File: src/rtl/logs_pkg.sv
// Shared types and derived constants for the bit-serial logistic map iterator.
package logs_pkg;

  typedef enum logic [1:0] {
    LOAD,
    MUL1,
    MUL2,
    DONE
  } state_t;

  localparam int FRAC_DEF = 8;

  function automatic int mul1_cyc(input int f);
    return f + 1;
  endfunction

  function automatic int mul2_cyc(input int f);
    return f + 2;
  endfunction

  function automatic int period(input int f);
    return 2 * f + 5;
  endfunction

  function automatic int acc_w(input int f);
    return 2 * f + 2;
  endfunction

  localparam logic [FRAC_DEF-1:0] X_RESET =
    FRAC_DEF'(1) << (FRAC_DEF - 1);
  localparam int PERIOD   = period(FRAC_DEF);
  localparam int MUL1_CYC = mul1_cyc(FRAC_DEF);
  localparam int MUL2_CYC = mul2_cyc(FRAC_DEF);
  localparam int ACC_W    = acc_w(FRAC_DEF);

endpackage

File: src/rtl/logs_shift_mul.sv
// Serial shift-add unsigned multiplier, one multiplier bit per cycle, LSB first.
module logs_shift_mul #(
  parameter int AW = 8,
  parameter int BW = 10,
  parameter int OW = 8,
  parameter int SH = 8,
  parameter int CW = $clog2(BW + 1)
) (
  input  logic          clk,
  input  logic          reset,
  input  logic          clear,
  input  logic          en,
  input  logic          start,
  input  logic [AW-1:0] a,
  input  logic [BW-1:0] b,
  input  logic [CW-1:0] bits,
  output logic [OW-1:0] product,
  output logic [OW-1:0] sum,
  output logic          done
);

  localparam int PW = AW + BW;

  logic [PW-1:0] acc;
  logic [PW-1:0] mcand;
  logic [BW-1:0] mplier;
  logic [CW-1:0] cnt;

  logic [PW-1:0] cur_a;
  logic [PW-1:0] cur_acc;
  logic [PW-1:0] sum_full;
  logic [BW-1:0] cur_b;
  logic [CW-1:0] cur_cnt;

  // start performs the first step directly from the operand ports
  always_comb begin
    cur_a    = start ? PW'(a) : mcand;
    cur_b    = start ? b : mplier;
    cur_acc  = start ? '0 : acc;
    cur_cnt  = start ? '0 : cnt;
    sum_full = cur_acc + (cur_b[0] ? cur_a : '0);
    done     = en && (cur_cnt == bits - CW'(1));
  end

  assign product = acc[SH +: OW];
  assign sum     = sum_full[SH +: OW];

  always_ff @(posedge clk) begin
    if (reset || clear) begin
      acc    <= '0;
      mcand  <= '0;
      mplier <= '0;
      cnt    <= '0;
    end else if (en) begin
      acc    <= sum_full;
      mcand  <= cur_a << 1;
      mplier <= cur_b >> 1;
      cnt    <= cur_cnt + CW'(1);
    end
  end

endmodule

File: src/rtl/logs_serial_map.sv
// Bit-serial logistic map x' = r*x*(1-x) on one shared shift-add multiplier.
// Optional LOGS_ZERO_RESEED_EN: a zero result is replaced by 0.5.
module logs_serial_map
  import logs_pkg::*;
#(
  parameter int FRAC = FRAC_DEF
) (
  input  logic            clk,
  input  logic            reset,
  input  logic [FRAC+1:0] r,
  output logic [FRAC-1:0] x,
  output logic            next_ready
);

  localparam int AW = FRAC;
  localparam int BW = FRAC + 2;
  localparam int CW = $clog2(BW + 1);
  localparam logic [FRAC-1:0] X_RST = FRAC'(1) << (FRAC - 1);

  state_t state;
  state_t state_n;

  logic [FRAC+1:0] r_lat;
  logic [FRAC:0]   y;
  logic            start;
  logic [AW-1:0]   op_a;
  logic [BW-1:0]   op_b;
  logic [CW-1:0]   bits;
  logic [FRAC-1:0] product;
  logic [FRAC-1:0] x_next;
  logic [FRAC-1:0] x_wr;
  logic            done;
  logic            busy;

  assign busy = (state == MUL1) || (state == MUL2);

  logs_shift_mul #(
    .AW(AW),
    .BW(BW),
    .OW(FRAC),
    .SH(FRAC),
    .CW(CW)
  ) u_mul (
    .clk    (clk),
    .reset  (reset),
    .clear  (state == LOAD),
    .en     (busy),
    .start  (start),
    .a      (op_a),
    .b      (op_b),
    .bits   (bits),
    .product(product),
    .sum    (x_next),
    .done   (done)
  );

  // MUL2 reads p = floor(x*y/2^FRAC) straight from the finished MUL1 product
  always_comb begin
    state_n = state;
    op_a    = x;
    op_b    = BW'(y);
    bits    = CW'(FRAC + 1);
    unique case (state)
      LOAD: state_n = MUL1;
      MUL1: if (done) state_n = MUL2;
      MUL2: begin
        op_a = product;
        op_b = r_lat;
        bits = CW'(FRAC + 2);
        if (done) state_n = DONE;
      end
      DONE: state_n = LOAD;
      default: state_n = LOAD;
    endcase
  end

`ifdef LOGS_ZERO_RESEED_EN
  assign x_wr = (x_next == '0) ? X_RST : x_next;
`else
  assign x_wr = x_next;
`endif

  assign next_ready = (state == DONE);

  always_ff @(posedge clk) begin
    if (reset) begin
      state <= LOAD;
      x     <= X_RST;
      r_lat <= '0;
      y     <= '0;
      start <= 1'b0;
    end else begin
      state <= state_n;
      start <= (state == LOAD) || ((state == MUL1) && done);
      if (state == LOAD) begin
        r_lat <= r;
        y     <= {1'b1, {FRAC{1'b0}}} - {1'b0, x};
      end
      if ((state == MUL2) && done) x <= x_wr;
    end
  end

endmodule
File: config.mk
export PLATFORM = ihp-sg13g2
export DESIGN_NAME = logs_serial_map
export DESIGN_NICKNAME = d
export VERILOG_FILES = /design/src/rtl/logs_pkg.sv /design/src/rtl/logs_shift_mul.sv /design/src/rtl/logs_serial_map.sv
export SDC_FILE = /design/constraint.sdc
export NUM_CORES = 1
export LEC_CHECK = 0
export CAP_MARGIN = 20
export CELL_PAD_IN_SITES_DETAIL_PLACEMENT = 0
export CELL_PAD_IN_SITES_GLOBAL_PLACEMENT = 1
export CORE_ASPECT_RATIO = 0.9
export CORE_UTILIZATION = 50
export CTS_CLUSTER_SIZE = 6
export DETAILED_ROUTE_END_ITERATION = 10
export DONT_BUFFER_PORTS = 1
export GPL_TIMING_DRIVEN = 0
export PLACE_DENSITY = 0.85
export SLEW_MARGIN = 20
export SYNTH_ARGS = -nofsm -noshare
export SYNTH_HDL_FRONTEND = slang
export SYNTH_HIERARCHICAL = 1
export SYNTH_SLANG_ARGS = --single-unit
File: constraint.sdc
create_clock -name clk -period 2.6 [get_ports clk]
set_clock_uncertainty 0.2 [all_clocks]
set_input_delay 0.26 -clock clk [delete_from_list [all_inputs] [get_ports clk]]
set_output_delay 0.26 -clock clk [all_outputs]
set_load 0.03 [all_outputs]
File: ihp-sg13g2_excerpts/config.mk
# From ihp-sg13g2/config.mk (excerpt)
# The design's config.mk overrides what is set with ?=.
export DONT_USE_CELLS += \
sg13g2_lgcp_1 \
sg13g2_sighold \
sg13g2_slgcp_1 \
sg13g2_dfrbp_2
export IO_PLACER_V ?= Metal2
export IO_PLACER_H ?= Metal3
export MIN_ROUTING_LAYER    ?= Metal2
export MAX_ROUTING_LAYER    ?= Metal5
File: ihp-sg13g2_excerpts/tech.lef
# From ihp-sg13g2/lef/sg13g2_tech.lef (excerpt)
LAYER Metal1
  TYPE ROUTING ;
  DIRECTION HORIZONTAL ;
  PITCH 0.42 ;
  WIDTH 0.16 ;
END Metal1
LAYER Metal2
  TYPE ROUTING ;
  DIRECTION VERTICAL ;
  PITCH 0.48 ;
  WIDTH 0.20 ;
END Metal2
LAYER Metal3
  TYPE ROUTING ;
  DIRECTION HORIZONTAL ;
  PITCH 0.42 ;
  WIDTH 0.20 ;
END Metal3
LAYER Metal4
  TYPE ROUTING ;
  DIRECTION VERTICAL ;
  PITCH 0.48 ;
  WIDTH 0.20 ;
END Metal4
LAYER Metal5
  TYPE ROUTING ;
  DIRECTION HORIZONTAL ;
  PITCH 0.42 ;
  WIDTH 0.20 ;
END Metal5
# From ihp-sg13g2/lef/sg13g2_stdcell.lef (excerpt)
SITE CoreSite
  CLASS CORE ;
  SIZE 0.48 BY 3.78 ;
END CoreSite
File: ihp-sg13g2_excerpts/setRC.tcl
# From ihp-sg13g2/setRC.tcl (excerpt)
# kohm/um and pF/um, for estimates until the routed wires are extracted.
set_layer_rc -layer Metal2 -resistance 2.53519E-03 -capacitance 1.69121E-04
set_layer_rc -layer Metal3 -resistance 1.54329E-03 -capacitance 1.82832E-04
set_layer_rc -layer Metal4 -resistance 6.31424E-04 -capacitance 1.66454E-04
set_layer_rc -layer Metal5 -resistance 6.84051E-04 -capacitance 8.57431E-05
set_wire_rc -signal -resistance 2.07259E-03 -capacitance 1.73072E-04
set_wire_rc -clock -resistance 2.48603E-03 -capacitance 1.44812E-04
File: ihp-sg13g2_excerpts/cells.lib
/* Parts of the Liberty data used for synthesis and timing (excerpt, values as in the source). It
   holds, for a selection of cell families, the type with the most instances after synthesis (run
   1). It also covers part of the worst setup path after layout (run 1). Some of that path's arcs
   have their delay table, with only the index points near the path's slews and loads. Where several
   tables fit an arc's edges, the slowest sets its delay; tables that set no delay on this path are
   left out. Other cells, attributes and tables are omitted. */
/* ihp-sg13g2/lib/sg13g2_stdcell_typ_1p20V_25C.lib */
library (sg13g2_stdcell_typ_1p20V_25C) {
  delay_model : table_lookup;
  capacitive_load_unit (1,pf);
  leakage_power_unit : "1pW";
  time_unit : "1ns";
  voltage_unit : "1V";
  nom_temperature : 25;
  nom_voltage : 1.2;
  operating_conditions (sg13g2_stdcell_typ_1p20V_25C) {
    process : 1;
    temperature : 25;
    voltage : 1.2;
  }
  lu_table_template (TIMING_DELAY_7x7ds1) {
    variable_1 : input_net_transition;
    variable_2 : total_output_net_capacitance;
  }
  cell (sg13g2_a21oi_1) {
    area : 9.072;
    cell_leakage_power : 114.477;
    pin (Y) {
      direction : "output";
      function : "!((A1*A2)+B1)";
    }
    pin (A1) {
      direction : "input";
      capacitance : 0.00301392;
    }
    pin (A2) {
      direction : "input";
      capacitance : 0.00304949;
    }
    pin (B1) {
      direction : "input";
      capacitance : 0.00287829;
    }
  }
  cell (sg13g2_a221oi_1) {
    area : 14.5152;
    pin (Y) {
      direction : "output";
      function : "!((A1*A2)+(B1*B2)+C1)";
      timing () {
        related_pin : "B2";
        timing_sense : negative_unate;
        timing_type : combinational;
        when : "(A1 * !A2 * B1 * !C1)";
        cell_fall (TIMING_DELAY_7x7ds1) {
          index_1 ("0.174, 0.3294");
          index_2 ("0.001, 0.0234");
          values ( \
            "0.100425, 0.214726", \
            "0.129374, 0.268733" \
          );
        }
      }
    }
    pin (A1) {
      direction : "input";
      capacitance : 0.00296655;
    }
    pin (A2) {
      direction : "input";
      capacitance : 0.00300247;
    }
    pin (B1) {
      direction : "input";
      capacitance : 0.00292453;
    }
    pin (B2) {
      direction : "input";
      capacitance : 0.00302059;
    }
    pin (C1) {
      direction : "input";
      capacitance : 0.0028559;
    }
  }
  cell (sg13g2_buf_1) {
    area : 7.2576;
    cell_leakage_power : 110.317;
    pin (X) {
      direction : "output";
      function : "A";
    }
    pin (A) {
      direction : "input";
      capacitance : 0.00226339;
    }
  }
  cell (sg13g2_buf_8) {
    area : 23.5872;
    pin (X) {
      direction : "output";
      function : "A";
      timing () {
        related_pin : "A";
        timing_sense : positive_unate;
        timing_type : combinational;
        cell_rise (TIMING_DELAY_7x7ds1) {
          index_1 ("0.0186, 0.0966");
          index_2 ("0.001, 0.1872, 0.312");
          values ( \
            "0.0558704, 0.128711, 0.172578", \
            "0.0936785, 0.167695, 0.211413" \
          );
        }
      }
    }
    pin (A) {
      direction : "input";
      capacitance : 0.00856578;
    }
  }
  cell (sg13g2_dfrbpq_1) {
    area : 48.9888;
    cell_leakage_power : 510.516;
    pin (Q) {
      direction : "output";
      function : "IQ";
    }
    pin (CLK) {
      direction : "input";
      capacitance : 0.00276968;
    }
    pin (D) {
      direction : "input";
      capacitance : 0.00141962;
    }
    pin (RESET_B) {
      direction : "input";
      capacitance : 0.00508666;
    }
    ff (IQ,IQN) {
      clear : "RESET_B'";
      clocked_on : "CLK";
      next_state : "D";
    }
  }
  cell (sg13g2_dfrbpq_2) {
    area : 50.8032;
    pin (Q) {
      direction : "output";
      function : "IQ";
      timing () {
        related_pin : "CLK";
        timing_sense : non_unate;
        timing_type : rising_edge;
        cell_rise (TIMING_DELAY_7x7ds1) {
          index_1 ("0.0186, 0.0966");
          index_2 ("0.001, 0.0468");
          values ( \
            "0.167479, 0.239245", \
            "0.205028, 0.276785" \
          );
        }
      }
    }
    pin (CLK) {
      direction : "input";
      capacitance : 0.00277906;
    }
    pin (D) {
      direction : "input";
      capacitance : 0.00142328;
    }
    pin (RESET_B) {
      direction : "input";
      capacitance : 0.00513072;
    }
    ff (IQ,IQN) {
      clear : "RESET_B'";
      clocked_on : "CLK";
      next_state : "D";
    }
  }
  cell (sg13g2_inv_4) {
    area : 10.8864;
    pin (Y) {
      direction : "output";
      function : "!(A)";
      timing () {
        related_pin : "A";
        timing_sense : negative_unate;
        timing_type : combinational;
        cell_fall (TIMING_DELAY_7x7ds1) {
          index_1 ("0.0186, 0.0966, 0.174");
          index_2 ("0.001, 0.0936");
          values ( \
            "0.0162646, 0.0721143", \
            "0.0319803, 0.117677", \
            "0.0399339, 0.151627" \
          );
        }
      }
    }
    pin (A) {
      direction : "input";
      capacitance : 0.0112211;
    }
  }
  cell (sg13g2_mux2_1) {
    area : 18.144;
    pin (X) {
      direction : "output";
      function : "(!S*A0)+(S*A1)";
      timing () {
        related_pin : "S";
        timing_sense : negative_unate;
        timing_type : combinational;
        when : "(A0 * !A1)";
        cell_rise (TIMING_DELAY_7x7ds1) {
          index_1 ("0.0186, 0.0966");
          index_2 ("0.001, 0.0234");
          values ( \
            "0.115562, 0.184804", \
            "0.148863, 0.218209" \
          );
        }
      }
    }
    pin (A0) {
      direction : "input";
      capacitance : 0.00278055;
    }
    pin (A1) {
      direction : "input";
      capacitance : 0.00288461;
    }
    pin (S) {
      direction : "input";
      capacitance : 0.00505031;
    }
  }
  cell (sg13g2_nand2_1) {
    area : 7.2576;
    cell_leakage_power : 81.2456;
    pin (Y) {
      direction : "output";
      function : "!(A*B)";
    }
    pin (A) {
      direction : "input";
      capacitance : 0.00288593;
    }
    pin (B) {
      direction : "input";
      capacitance : 0.00297812;
    }
  }
  cell (sg13g2_nand2_2) {
    area : 10.8864;
    pin (Y) {
      direction : "output";
      function : "!(A*B)";
      timing () {
        related_pin : "B";
        timing_sense : negative_unate;
        timing_type : combinational;
        cell_fall (TIMING_DELAY_7x7ds1) {
          index_1 ("0.0186, 0.0966");
          index_2 ("0.001, 0.0468");
          values ( \
            "0.0335398, 0.133185", \
            "0.0573555, 0.170153" \
          );
        }
      }
    }
    pin (A) {
      direction : "input";
      capacitance : 0.00559162;
    }
    pin (B) {
      direction : "input";
      capacitance : 0.00571313;
    }
  }
  cell (sg13g2_nor2_1) {
    area : 7.2576;
    cell_leakage_power : 82.9235;
    pin (Y) {
      direction : "output";
      function : "!(A+B)";
    }
    pin (A) {
      direction : "input";
      capacitance : 0.00304068;
    }
    pin (B) {
      direction : "input";
      capacitance : 0.00291906;
    }
  }
  cell (sg13g2_nor2b_2) {
    area : 12.7008;
    pin (Y) {
      direction : "output";
      function : "!(A+!B_N)";
      timing () {
        related_pin : "B_N";
        timing_sense : positive_unate;
        timing_type : combinational;
        cell_rise (TIMING_DELAY_7x7ds1) {
          index_1 ("0.0186, 0.0966");
          index_2 ("0.001, 0.0468");
          values ( \
            "0.0785573, 0.213982", \
            "0.116584, 0.252127" \
          );
        }
      }
    }
    pin (A) {
      direction : "input";
      capacitance : 0.00567165;
    }
    pin (B_N) {
      direction : "input";
      capacitance : 0.00268047;
    }
  }
}
Word level (Yosys, flattened, before mapping):

Cells that the tools add are included.

* output and inout port bits: 9
* logic and storage cells: 38
* bits in registers: 78
* input port bits: 12

* add/sub/neg operators: 4
* reductions and logical operators: 8
* multiplexer cells: 11
* eq/ne operators: 6

Operators by type and width (count)
* $mux 18: 3
* $mux 10: 2
* $add 18x18->18: 1
* $sub 9x8->9 const A: 1
* $mux 8: 1
* $pmux 2 s4: 1
* $mux 2: 3
* $add 4x1->4 const B: 1
* $eq 2x2->1 const B: 2
* $eq 4x4->1: 1
* $mux 4: 1
* $ne 2x2->1 const B: 2
* $sub 4x1->4 const B: 1
* $logic_and 1x1->1: 3
* $logic_or 1x1->1: 3
* $eq 2x1->1 const B: 1
* $logic_not 2->1: 1
* $reduce_and 2->1: 1

Depth between registers and ports, before layout:

Gate-level depths: netlist (run 1).

* depth in word-level cells: 7
* gate-level depth with buffers: 18
* depth with buffers taken out: 14

Modules after synthesis:

Netlist (run 1), hierarchy kept.

Modules (own cells, without submodules)
* logs_shift_mul: seq. area each 2106.5 um^2, instances 1, cells each 470, area an instance 6190.4 um^2
* logs_serial_map: seq. area each 1469.7 um^2, instances 1, cells each 169, area an instance 2852.2 um^2

Worst setup path before layout (run 1):

Ideal clock, no wire load.

* path kind: reg-to-reg
* start point: register state[1]
* end point: register x[7]
* clock period less this slack: 2.411 ns
* required time: 2.275 ns
* library setup time: 0.125 ns
* stages on the path, launching flop included: 19
* slack: 0.189 ns
* buffers on the path: 4
* arrival: 2.086 ns
* cell sequence: dfrbpq_1 nor2b_1 buf_4 inv_1 mux2_1 buf_2 nand2_1 mux2_1 nor4_2 a221oi_1 nor3_2 a22oi_1 buf_4 nand2b_1 a22oi_1 a221oi_1 buf_1 nand2_1 nand3_1

* cells in the longest elaborated chain, start to end: 6
* elaborated cells between the ends (all ways): 14
* classes of those cells: 2 x add/sub; 3 x eq/ne; 6 x mux; 3 x reduce/logical

Ends and longest elaborated chain
* from (decl): RTL line logs_serial_map.sv:20 `state_t state;`
* from (signal assigned): RTL line logs_serial_map.sv:93 `state <= state_n;`
* $eq 2x2->1: RTL line logs_serial_map.sv:63 `unique case (state)`
* $mux 2: RTL line logs_serial_map.sv:63
* net bits[0]: RTL line logs_serial_map.sv:28 `logic [CW-1:0] bits;`
* $sub 4x1->4: RTL line logs_shift_mul.sv:42 `done = en && (cur_cnt == bits - CW'(1));`
* $eq 4x4->1: RTL line logs_shift_mul.sv:42
* $logic_and 1x1->1: RTL line logs_shift_mul.sv:42
* $logic_and 1x1->1: RTL line logs_serial_map.sv:99 `if ((state == MUL2) && done) x <= x_wr;`
* to (signal assigned): RTL line logs_serial_map.sv:99
* to (decl): RTL line logs_serial_map.sv:11 `output logic [FRAC-1:0] x,`

The timed path passes the listed nets, and every way through them passes these cells.
A chain may end at the register's enable or synchronous reset.

Worst setup path after layout (run 1):

Same ends and word-level chain as after synthesis.

Cells and area after synthesis (run 1), for the excerpt's cell types:

Instances and area
* nand2_1: count 90, total area 653.2 um^2
* nor2_1: count 81, total area 587.9 um^2
* dfrbpq_1: count 73, total area 3576.2 um^2
* a21oi_1: count 62, total area 562.5 um^2
* buf_1: count 52, total area 377.4 um^2
* mux2_1: count 38, total area 689.5 um^2
* a221oi_1: count 5, total area 72.6 um^2
* buf_8: count 1, total area 23.6 um^2
* nor2b_2: count 1, total area 12.7 um^2
* nand2_2: count 1, total area 10.9 um^2
* types not in the excerpt (32): count 235, total area 2476.2 um^2
* total: count 639, total area 9042.5 um^2

Slew, load and delay along the final worst setup path (run 1):

Loads are pin plus wire capacitance. Wire resistance can move a delay away from a plain table lookup.

* path kind: reg-to-reg
* clock arrival at the launching flip-flop: 0.2948 ns

Arcs
* dfrbpq_2: pins CLK->Q, transitions rise->rise, input wire delay 0.0000 ns, slew at the input 0.0274 ns, output load 0.0088 pF, cell delay 0.1839 ns
* nor2b_2: pins B_N->Y, transitions rise->rise, input wire delay 0.0002 ns, slew at the input 0.0327 ns, output load 0.0245 pF, cell delay 0.1546 ns
* buf_16: pins A->X, transitions rise->rise, input wire delay 0.0005 ns, slew at the input 0.1191 ns, output load 0.0496 pF, cell delay 0.1104 ns
* inv_4: pins A->Y, transitions rise->fall, input wire delay 0.0010 ns, slew at the input 0.0302 ns, output load 0.0120 pF, cell delay 0.0257 ns
* mux2_1: pins S->X, transitions fall->rise, input wire delay 0.0002 ns, slew at the input 0.0169 ns, output load 0.0166 pF, cell delay 0.1630 ns
* buf_8: pins A->X, transitions rise->rise, input wire delay 0.0004 ns, slew at the input 0.0816 ns, output load 0.0305 pF, cell delay 0.0980 ns
* nand2_2: pins B->Y, transitions rise->fall, input wire delay 0.0003 ns, slew at the input 0.0306 ns, output load 0.0132 pF, cell delay 0.0641 ns
* mux2_1: pins A1->X, transitions fall->fall, input wire delay 0.0002 ns, slew at the input 0.0554 ns, output load 0.0106 pF, cell delay 0.1443 ns
* nor4_2: pins C->Y, transitions fall->rise, input wire delay 0.0001 ns, slew at the input 0.0560 ns, output load 0.0200 pF, cell delay 0.2173 ns
* a221oi_1: pins B2->Y, transitions rise->fall, input wire delay 0.0004 ns, slew at the input 0.2201 ns, output load 0.0205 pF, cell delay 0.2146 ns
* buf_2: pins A->X, transitions fall->fall, input wire delay 0.0004 ns, slew at the input 0.1775 ns, output load 0.0104 pF, cell delay 0.1352 ns
* o21ai_1: pins A1->Y, transitions fall->rise, input wire delay 0.0001 ns, slew at the input 0.0342 ns, output load 0.0053 pF, cell delay 0.1028 ns
* and4_1: pins A->X, transitions rise->rise, input wire delay 0.0001 ns, slew at the input 0.1092 ns, output load 0.0103 pF, cell delay 0.1827 ns
* a22oi_1: pins B1->Y, transitions rise->fall, input wire delay 0.0001 ns, slew at the input 0.0656 ns, output load 0.0068 pF, cell delay 0.0808 ns
* a221oi_1: pins C1->Y, transitions fall->rise, input wire delay 0.0000 ns, slew at the input 0.0732 ns, output load 0.0050 pF, cell delay 0.1114 ns
* buf_2: pins A->X, transitions rise->rise, input wire delay 0.0001 ns, slew at the input 0.1304 ns, output load 0.0146 pF, cell delay 0.1252 ns
* nand2_2: pins A->Y, transitions rise->fall, input wire delay 0.0004 ns, slew at the input 0.0438 ns, output load 0.0043 pF, cell delay 0.0422 ns
* nand3_1: pins C->Y, transitions fall->rise, input wire delay 0.0000 ns, slew at the input 0.0322 ns, output load 0.0022 pF, cell delay 0.0402 ns

* arrival: 2.4960 ns
* required time: 2.5753 ns
* slack: 0.0793 ns

==> results of run 1 <==
-- metal layers --
| layer | up-vias | track usage | wire length (µm) |
|---|---|---|---|
| Metal5 | - | 0 | 36 |
| Metal2 | 2240 | 0.250 | 10700 |
| Metal4 | 6 | 0.00316 | 1330 |
| Metal3 | 212 | 0.169 | 9770 |
| Metal1 | 2458 | - | - |
-- power breakdown --
part	switching, mW	total, mW	internal (mW)
sequential	0.0147	1.57	1.56
combinational	0.179	0.279	0.0993
clock	0.410	1.34	0.928
-- per-stage QoR --
| step | setup TNS (ns) | cells |
|---|---|---|
| final | 0 | 812 |
| after detailed placement | -5.22 | 750 |
| after CTS | 0 | 796 |
| after floorplan | 0 | 714 |
| after global placement | -1.03 | 714 |
| after global routing | -0.0614 | 812 |
-- final cells by class --
type                            count  area (µm²)
Timing Repair Buffer               75         728
Clock inverter                      7        38.1
Tie cell                           78         566
Multi-Input combinational cell    480        4810
Buffer                             69         630
Inverter                           13        78.0
Fill cell                         937        6420
Clock buffer                       17         749
Sequential cell                    73        3580
-- synth_stat cells --
cell type,count,area share
nand3_1,24,0.024
inv_1,12,0.0072
a21oi_2,1,0.0016
buf_8,1,0.0026
or4_1,3,0.0048
nor2b_2,1,0.0014
or4_2,1,0.0018
or2_2,1,0.0012
nand4_1,2,0.0024
or3_2,1,0.0016
nand2b_1,8,0.0080
nand3b_1,5,0.0070
and3_1,3,0.0042
tiehi,2,0.0016
buf_1,52,0.042
buf_16,1,0.0050
inv_2,1,0.00080
a21o_1,8,0.011
xnor2_1,11,0.018
nor2b_1,3,0.0030
nand2_1,90,0.072
and4_1,1,0.0016
xor2_1,18,0.029
or3_1,1,0.0014
nand2_2,1,0.0012
o21ai_1,39,0.039
a221oi_1,5,0.0080
nor3_1,29,0.029
nor2_1,81,0.065
mux2_1,38,0.076
or2_1,9,0.0090
tielo,1,0.00080
a22oi_1,12,0.014
buf_4,5,0.0080
dfrbpq_1,73,0.40
nor4_2,1,0.0024
nor3_2,2,0.0036
nor4_1,4,0.0048
a21oi_1,62,0.062
and2_1,14,0.014
buf_2,11,0.011
mux2_2,1,0.0022
-- registers in the layout, summed over array words and instances (netlist names) --
name,count
u_mul/acc,15
state,2
u_mul/mcand,15
u_mul/mplier,9
r_lat,10
u_mul/cnt,4
start,1
x,8
y,9
-- logic make-up after synthesis --
group / Yosys count / synth area share
and+or+nand+nor: 285 / 0.264
AOI/OAI and AO/OA: 127 / 0.137
buffers and inverters: 83 / 0.0764
DFF: 73 / 0.395
muxes: 39 / 0.0785
xor gates and xnor gates: 29 / 0.0466
other: 3 / 0.00241
-- repair_timing --
item	in CTS	in global routing
pin swaps	5	8
setup buffers	11	17
gates resized for setup	15	22
hold endpoints to repair	15	0
setup endpoints to repair	18	15
hold buffers	11	0
-- worst min path at each step --
| stage | cells past startpoint | from | slack, ns | endpoint |
|---|---|---|---|---|
| floorplan | 2 | y[4]$_SDFFE_PP0P_ | 0.07 | y[4]$_SDFFE_PP0P_ |
| global placement | 2 | y[6]$_SDFFE_PP0P_ | 0.08 | y[6]$_SDFFE_PP0P_ |
| detailed placement | 2 | y[5]$_SDFFE_PP0P_ | 0.08 | y[5]$_SDFFE_PP0P_ |
| CTS | 3 | reset | 0.03 | u_mul/mcand[5]$_SDFFE_PP0P_ |
| global route | 3 | reset | 0.06 | u_mul/mcand[5]$_SDFFE_PP0P_ |
| finish | 3 | reset | 0.05 | u_mul/mcand[5]$_SDFFE_PP0P_ |
-- critical path: cells and delay by family, from the launching register on --
kind | cells | cell delay [ns]
flip-flops | 1 | 0.18
multiplexers | 2 | 0.30
AND/OR/NAND/NOR | 6 | 0.69
buffers and inverters | 5 | 0.51
AO/OA/AOI/OAI | 4 | 0.50
==> results_dict.tcl, run 1 <==
set metrics [dict create \
    status "finished, violations left" \
    failed_checks "max-fanout violations" \
    startpoint "state[1]$_SDFFE_PP0P_" \
    grt_max_degree 17 \
    drv_fanout 1 \
    grt.total_usage 0.103 \
    cp_slowest_cell "nor4_2" \
    first_iter_violations 318 \
    area_growth_pct 23.6 \
    worstPathRequired_ns 2.58 \
    routabilityCongestion 0.450 \
    power.density_nw_per_um2 285 \
    ant_nets 0 \
    post-dp-hpwl_um 16400 \
    netlist_area_um2 9040 \
    avgSynthCellArea_um2 14.2 \
    nNetsFinal 819 \
    core-area_um2 17600 \
    place_area_um2 9850 \
    clk_path_buf_depth 2 \
    worstMarginPinSlew_ns 0.338 \
    post_drt_wl_per_cell_um 26.8 \
    period_share 0.970 \
    r2r_start "state[1]$_SDFFE_PP0P_" \
    hold_slack_ns 0.0537 \
    post-route-util 0.635 \
    pre_cts_ws_ns -0.567 \
    antennaDiodeCount 0 \
    p_total_mw 3.19 \
    viasPerCell 6.05 \
    dieArea_um2 28700 \
    drt_wl_total_um 21800 \
    layout.cells.most_common "buf_1" \
    clk_latency_ns 0.30 \
    worstHoldPathType "input port to flip-flop" \
    die_h_um 163 \
    path_cells "nor2b_2, buf_16, inv_4, mux2_1, buf_8, nand2_2, mux2_1, nor4_2, a221oi_1, buf_2, o21ai_1, and4_1, a22oi_1, a221oi_1, buf_2, nand2_2, nand3_1" \
    ys_ff_latch 73 \
    r2r_cells 17 \
    start_kind "flip-flop" \
    start_util 0.514 \
    ys_warn_count 4 \
    cp.arrival_ns 2.50 \
    cts_buffers 17 \
    grt_pass1_wl_um 32900 \
    rsz0062_at_grt "true" \
    placementRows 33 \
    grt_pass1_vias 4781 \
    synth_seq_area_share 0.395 \
    die_w_um 177 \
    max_slew_margin 0.865 \
    synth_cell_types 42 \
    setup_viol_count_final 0 \
    firstDrtPassIters 4 \
    maxCapViolCount 0 \
    min_period_ns 2.52 \
    p_leak_nw 462 \
    nWellTaps 0 \
    final-hold-violation-count 0 \
    slew_violations 0 \
    final_cell_mix "105 x buf_1, 88 x nand2_1, 79 x nor2_1, 74 x tiehi, 71 x dfrbpq_1" \
    cts_htree_levels 4 \
    syn_inst 639 \
    overflow 0 \
    root_buffer "buf_8" \
    drive_gt1_frac 0.0874 \
    rrSetupSlack_ns 0.08 \
    worst_setup_path_end_kind "flip-flop" \
    antenna_found_initial 0 \
    fmax_mhz 397 \
    cp_slowest_stage_delay_ns 0.22 \
    route.detailed.drc 0 \
    fin_area_um2 11200 \
    clock_sinks 73 \
    cts_tree "built" \
    vdd_drop_max_mv 7.47 \
    crit_end "x[7]$_SDFFE_PP1P_" \
    io_buffers 0 \
    crit_type "flip-flop to flip-flop" \
    clk_pin_slew_ns 0.03 \
    layout_setup_ws_ns 0.0793 \
    crit_fanout 6 \
    io_pins 21 \
    r2r-end "x[7]$_SDFFE_PP1P_" \
    vias 4916 \
]
Power figures use the tool's default switching activity.
==> run 2: changes to the inputs <==
--- a/config.mk
+++ b/config.mk
@@ -5,18 +5,18 @@
 export SDC_FILE = /design/constraint.sdc
 export NUM_CORES = 1
 export LEC_CHECK = 0
+export ABC_AREA = 1
+export BUFFER_PORTS_ARGS = -buffer_cell sg13g2_buf_4
 export CAP_MARGIN = 20
 export CELL_PAD_IN_SITES_DETAIL_PLACEMENT = 0
 export CELL_PAD_IN_SITES_GLOBAL_PLACEMENT = 1
 export CORE_ASPECT_RATIO = 0.9
-export CORE_UTILIZATION = 50
+export CORE_UTILIZATION = 48
 export CTS_CLUSTER_SIZE = 6
 export DETAILED_ROUTE_END_ITERATION = 10
-export DONT_BUFFER_PORTS = 1
 export GPL_TIMING_DRIVEN = 0
-export PLACE_DENSITY = 0.85
+export PLACE_DENSITY = 0.84
 export SLEW_MARGIN = 20
 export SYNTH_ARGS = -nofsm -noshare
 export SYNTH_HDL_FRONTEND = slang
-export SYNTH_HIERARCHICAL = 1
 export SYNTH_SLANG_ARGS = --single-unit
==> run 2 against run 1 <==
Synthesized area is 18% lower. The flow still finishes with violations (max-fanout violations). Die area is 12% lower. Highest routed layer is now Metal4. Combinational power is 120% higher. Core utilization is 2.0 points lower. Sequential power is 15% higher. First-iteration DRC count is 34% lower.
==> results_dict.tcl, run 2 <==
set metrics [dict create \
    internal_power_mw 2.42 \
    grt_max_degree 17 \
    clk_path_buf_depth 2 \
    grt_pass1_vias 3884 \
    post_drt_wl_per_cell_um 22.8 \
    nWellTaps 0 \
    antennaDiodeCount 0 \
    netlist.top_cell.by_area "dfrbpq_1" \
    cp.arrival_ns 2.44 \
    antenna_found_initial 0 \
    vias 3677 \
    overflow 0 \
    maxCapViolCount 0 \
    min_period_ns 2.41 \
    fin_area_um2 9110 \
    pwr-share-seq 0.558 \
    die_h_um 153 \
    post-route-util 0.615 \
    io_pins 21 \
    dieArea_um2 25400 \
    period_share 0.929 \
    crit_fanout 8 \
    ys_warn_count 1 \
    ant_nets 0 \
    layout.cells.most_common "o21ai_1" \
    sw_frac_of_total 0.247 \
    route.detailed.drc 0 \
    worstHoldPathType "flip-flop to flip-flop" \
    fmax_mhz 414 \
    cp_slowest_stage_delay_ns 0.20 \
    place_area_um2 8400 \
    die_w_um 166 \
    drive_gt1_frac 0.122 \
    area_growth_pct 22.8 \
    cts_htree_levels 4 \
    start_util 0.501 \
    crit_type "flip-flop to flip-flop" \
    io_buffers 20 \
    clk_latency_ns 0.33 \
    synth_cell_types 30 \
    p_leak_nw 399 \
    grt.total_usage 0.0862 \
    core-area_um2 14800 \
    n_fill_cell 830 \
    nNetsFinal 679 \
    clk_pin_slew_ns 0.04 \
    avgSynthCellArea_um2 14.4 \
    netlist_area_um2 7410 \
    final-hold-violation-count 0 \
    switchingPower_mw 0.795 \
    worstMarginPinSlew_ns 0.317 \
    synth_seq_area_share 0.482 \
    worst_setup_path_end_kind "flip-flop" \
    grt_pass1_wl_um 24600 \
    root_buffer "buf_4" \
    setup_viol_count_final 0 \
    cts_buffers 17 \
    first_iter_violations 209 \
    synth_common_cells "87 x o21ai_1, 75 x a21oi_1, 73 x dfrbpq_1, 59 x inv_1, 53 x nand2_1" \
    firstDrtPassIters 4 \
    start_kind "flip-flop" \
    pwr-share-comb 0.194 \
    syn_inst 514 \
    clock_sinks 73 \
    crit_path_frequent_cell "nand2_2" \
    drt_wl_total_um 15400 \
    vdd_drop_max_mv 5.44 \
    viasPerCell 5.47 \
    largestRegisters "u_mul.acc x15, u_mul.mcand x15, r_lat x10" \
    post-dp-hpwl_um 11900 \
    cp_slowest_cell "dfrbpq_2" \
    clkPwrFrac 0.248 \
    slew_violations 0 \
    ys_ff_latch 73 \
    power.density_nw_per_um2 354 \
    ys.flop_type "dfrbpq_1" \
    placementRows 30 \
    synth_most_common_cell "o21ai_1" \
    synth_area_leaders "dfrbpq_1 48%, o21ai_1 11%, a21oi_1 9.2%" \
    worstPathRequired_ns 2.62 \
    hold_slack_ns 0.100 \
    drv_fanout 1 \
    cts_tree "built" \
    max_slew_margin 0.874 \
    final_cell_mix "87 x o21ai_1, 75 x a21oi_1, 73 x tiehi, 71 x dfrbpq_1, 66 x inv_1" \
    routabilityCongestion 0.456 \
    synth_top_area_share 0.482 \
    status "finished, violations left" \
    failed_checks "max-fanout violations" \
]
## run 2: cell types whose count changed after synthesis, sizes merged, moves of 26 or more
| cell | change |
|---|---|
| o21ai | +48 |
| nor3 | -26 |
| mux2 | -39 |
| buf | -43 |
| inv | +49 |
| nor2 | -47 |
## run 2: final cells by class
cell class | count | area, µm² | share of cell area
multi-input cells | 351 | 3220 | 0.354
plain buffers | 27 | 270 | 0.0297
flip-flops and latches | 73 | 3580 | 0.393
repair buffers | 62 | 729 | 0.0801
clock inverters | 7 | 38.1 | 0.00418
tie cells | 73 | 530 | 0.0582
inverters | 62 | 347 | 0.0381
clock buffers | 17 | 392 | 0.0430
## run 2: what timing repair did
| action | CTS | global route |
|---|---|---|
| cloned | 0 | 0 |
| setup endpoints to repair | 2 | 10 |
| pin swaps | 2 | 9 |
| setup buffers | 0 | 7 |
| gates resized for setup | 1 | 10 |
| hold buffers | 11 | 0 |
| endpoints found under the hold margin | 14 | 0 |
## run 2: stage by stage
| step | TNS [ns] | setup WS [ns] | total power, mW | cells |
|---|---|---|---|---|
| after global routing | -0.0109 | -0.0107 | 3.38 | 672 |
| after global placement | 0 | 0.226 | 2.34 | 606 |
| final | 0 | 0.185 | 3.22 | 672 |
| after detailed placement | -0.0513 | -0.0268 | 2.40 | 630 |
| after CTS | 0 | 0.00353 | 3.21 | 665 |
| after floorplan | 0 | 0.457 | 2.19 | 586 |
## run 2: path summary, 6_finish.rpt
path	startpoint	to	slack (ns)	cells past startpoint
min reg2reg	r_lat[6]$_SDFFE_PP0P_	r_lat[6]$_SDFFE_PP0P_	0.10	2
max	state[1]$_SDFFE_PP0P_	u_mul.acc[15]$_SDFFE_PP0P_	0.19	29
max reg2reg	state[1]$_SDFFE_PP0P_	u_mul.acc[15]$_SDFFE_PP0P_	0.19	29
min	r_lat[6]$_SDFFE_PP0P_	r_lat[6]$_SDFFE_PP0P_	0.10	2
## run 2: cell families after synthesis
family | share of synthesized area
simple gates | 0.187
other cells | 0.000979
buf+inv | 0.0832
compound gates | 0.213
flops | 0.482
xor+xnor | 0.0333
## run 2: layer usage
layer / vias to the layer above / GRT usage / part of all wire / routed length, µm
Metal5: - / 0 / 0 / 0
Metal1: 1986 / - / - / -
Metal4: 0 / 0 / 0.021 / 320
Metal2: 1643 / 0.201 / 0.50 / 7600
Metal3: 48 / 0.149 / 0.48 / 7430
## run 2: power by group through the flow
stage          combinational [mW]  clock, mW  sequential (mW)
6_report                    0.626      0.798             1.80
3_3_place_gp                0.537          0             1.80
3_5_place_dp                0.590          0             1.81
5_1_grt                     0.701      0.871             1.80
4_1_cts                     0.603      0.812             1.79
2_1_floorplan               0.406          0             1.79
## run 2: critical path, delay by kind of cell, from the launching register on
kind,cells,cell delay (ns)
compound gates,1,0.15
simple gates,24,1.37
buf+inv,3,0.25
flops,1,0.20
xor+xnor,1,0.15
==> run 3: changes to the inputs <==
--- a/config.mk
+++ b/config.mk
@@ -16,6 +16,7 @@
 export DETAILED_ROUTE_END_ITERATION = 10
 export GPL_TIMING_DRIVEN = 0
 export PLACE_DENSITY = 0.84
+export RECOVER_POWER = 100
 export SLEW_MARGIN = 20
 export SYNTH_ARGS = -nofsm -noshare
 export SYNTH_HDL_FRONTEND = slang
==> run 3 against run 2 <==
The run still ends with max-fanout violations unresolved. Clock power about the same. Non-clock buffer count unchanged. Global-route usage unchanged. Cell count unchanged. Largest cell class unchanged. Critical path depth unchanged. Power down 0.12%. Clock-buffer cell count unchanged. Final area down 0.80%. Core utilization down 0.49 points. Via count up 0.11%.
==> results_dict.tcl, run 3 (synthesized netlist as in run 2, its figures left out) <==
set metrics [dict create \
    nNetsFinal 679 \
    fin_cells 672 \
    crit_path_frequent_cell "nand2_2" \
    vias 3681 \
    largestRegisters "u_mul.acc x15, u_mul.mcand x15, r_lat x10" \
    final-hold-violation-count 0 \
    die_h_um 153 \
    crit_type "flip-flop to flip-flop" \
    post-route-util 0.610 \
    drt_wl_total_um 15400 \
    antennaDiodeCount 0 \
    layout.cells.most_common "o21ai_1" \
    worstHoldPathType "flip-flop to flip-flop" \
    grt_pass1_wl_um 24600 \
    routabilityCongestion 0.456 \
    placementRows 30 \
    clk_pin_slew_ns 0.03 \
    max_slew_margin 0.875 \
    start_util 0.501 \
    first_iter_violations 230 \
    cp_slowest_stage_delay_ns 0.20 \
    power.density_nw_per_um2 356 \
    cp.arrival_ns 2.43 \
    cts_htree_levels 4 \
    pre_cts_ws_ns -0.0268 \
    rrSetupSlack_ns 0.19 \
    drive_gt1_frac 0.107 \
    failed_checks "max-fanout violations" \
    core-area_um2 14800 \
    clock_sinks 73 \
    cts_buffers 17 \
    status "finished, violations left" \
    ant_nets 0 \
    io_pins 21 \
    clk_path_buf_depth 2 \
    p_leak_nw 401 \
    vdd_drop_max_mv 5.44 \
    post-dp-hpwl_um 11900 \
    grt.total_usage 0.0862 \
    worstPathRequired_ns 2.62 \
    grt_max_degree 17 \
    grt_pass1_vias 3884 \
    io_buffers 20 \
    min_period_ns 2.41 \
    worst_setup_path_end_kind "flip-flop" \
    fmax_mhz 415 \
    crit_fanout 8 \
    drv_fanout 1 \
    maxCapViolCount 0 \
    clk_latency_ns 0.33 \
    cp_slowest_cell "dfrbpq_2" \
    die_w_um 166 \
    firstDrtPassIters 4 \
    n_fill_cell 838 \
    wl_metal3_um 7350 \
    final_cell_mix "87 x o21ai_1, 75 x a21oi_1, 73 x tiehi, 71 x dfrbpq_1, 66 x inv_1" \
    route.detailed.drc 0 \
    start_kind "flip-flop" \
    antenna_found_initial 0 \
    tns_ns 0 \
    period_share 0.928 \
    root_buffer "buf_4" \
    nWellTaps 0 \
    slew_violations 0 \
    cts_tree "built" \
    overflow 0 \
    area_growth_pct 21.9 \
    setup_viol_count_final 0 \
    viasPerCell 5.48 \
    wl_metal4_um 377 \
    fin_area_um2 9030 \
    layout_setup_ws_ns 0.188 \
    place_area_um2 8400 \
    post_drt_wl_per_cell_um 22.9 \
    dieArea_um2 25400 \
    metal2_length_um 7550 \
    worstMarginPinSlew_ns 0.312 \
    dpl.cell_count 630 \
]
==> run 3: cell count changes in the layout (fill, tap and decap cells not counted) <==
| cell | delta |
|---|---|
| buf_4 | -10 |
| buf_1 | +10 |
==> run 3: timing repair <==
| action | CTS | global route |
|---|---|---|
| endpoints found under the hold margin | 14 | 0 |
| resized for setup | 1 | 10 |
| endpoints found under the setup margin | 2 | 10 |
| pin swaps | 2 | 9 |
| setup buffers | 0 | 7 |
| hold buffers | 11 | 0 |
==> run 3: where the power goes <==
group | switching, mW | internal (mW)
sequential | 0.0642 | 1.73
combinational | 0.404 | 0.219
clock | 0.325 | 0.472
==> run 3: path summary, 6_finish.rpt <==
| check | startpoint | endpoint | cells past startpoint |
|---|---|---|---|
| setup / recovery | state[1]$_SDFFE_PP0P_ | u_mul.acc[15]$_SDFFE_PP0P_ | 29 |
| hold / removal | r_lat[6]$_SDFFE_PP0P_ | r_lat[6]$_SDFFE_PP0P_ | 2 |
| setup reg to reg | state[1]$_SDFFE_PP0P_ | u_mul.acc[15]$_SDFFE_PP0P_ | 29 |
| hold reg to reg | r_lat[6]$_SDFFE_PP0P_ | r_lat[6]$_SDFFE_PP0P_ | 2 |
==> run 3: final cells by class <==
type | count | area [µm²] | area share
Clock inverter | 7 | 38.1 | 0.00422
Timing Repair Buffer | 62 | 657 | 0.0727
Buffer | 27 | 270 | 0.0299
Clock buffer | 17 | 392 | 0.0434
Inverter | 62 | 347 | 0.0384
Tie cell | 73 | 530 | 0.0586
Sequential cell | 73 | 3580 | 0.396
Multi-Input combinational cell | 351 | 3220 | 0.356
==> run 3: per-layer routing <==
metal / global-route usage / part of all wire / vias up
Metal5: 0 / 0.0057 / -
Metal1: - / - / 1985
Metal4: 0 / 0.025 / 4
Metal2: 0.201 / 0.49 / 1629
Metal3: 0.149 / 0.48 / 63
==> run 3: through the flow <==
step / hold slack [ns] / total power, mW
after floorplan: 0.0679 / 2.19
after global placement: 0.0812 / 2.34
after detailed placement: 0.0907 / 2.40
after CTS: 0.101 / 3.21
after global routing: 0.119 / 3.38
final: 0.100 / 3.22
==> run 3: worst max-delay path: cells and delay by family (launching register included) <==
family / cells / cell delay [ns]
XOR/XNOR: 1 / 0.16
flip-flops: 1 / 0.20
AND/OR/NAND/NOR: 23 / 1.31
buffers and inverters: 3 / 0.26
AO/OA/AOI/OAI: 2 / 0.18
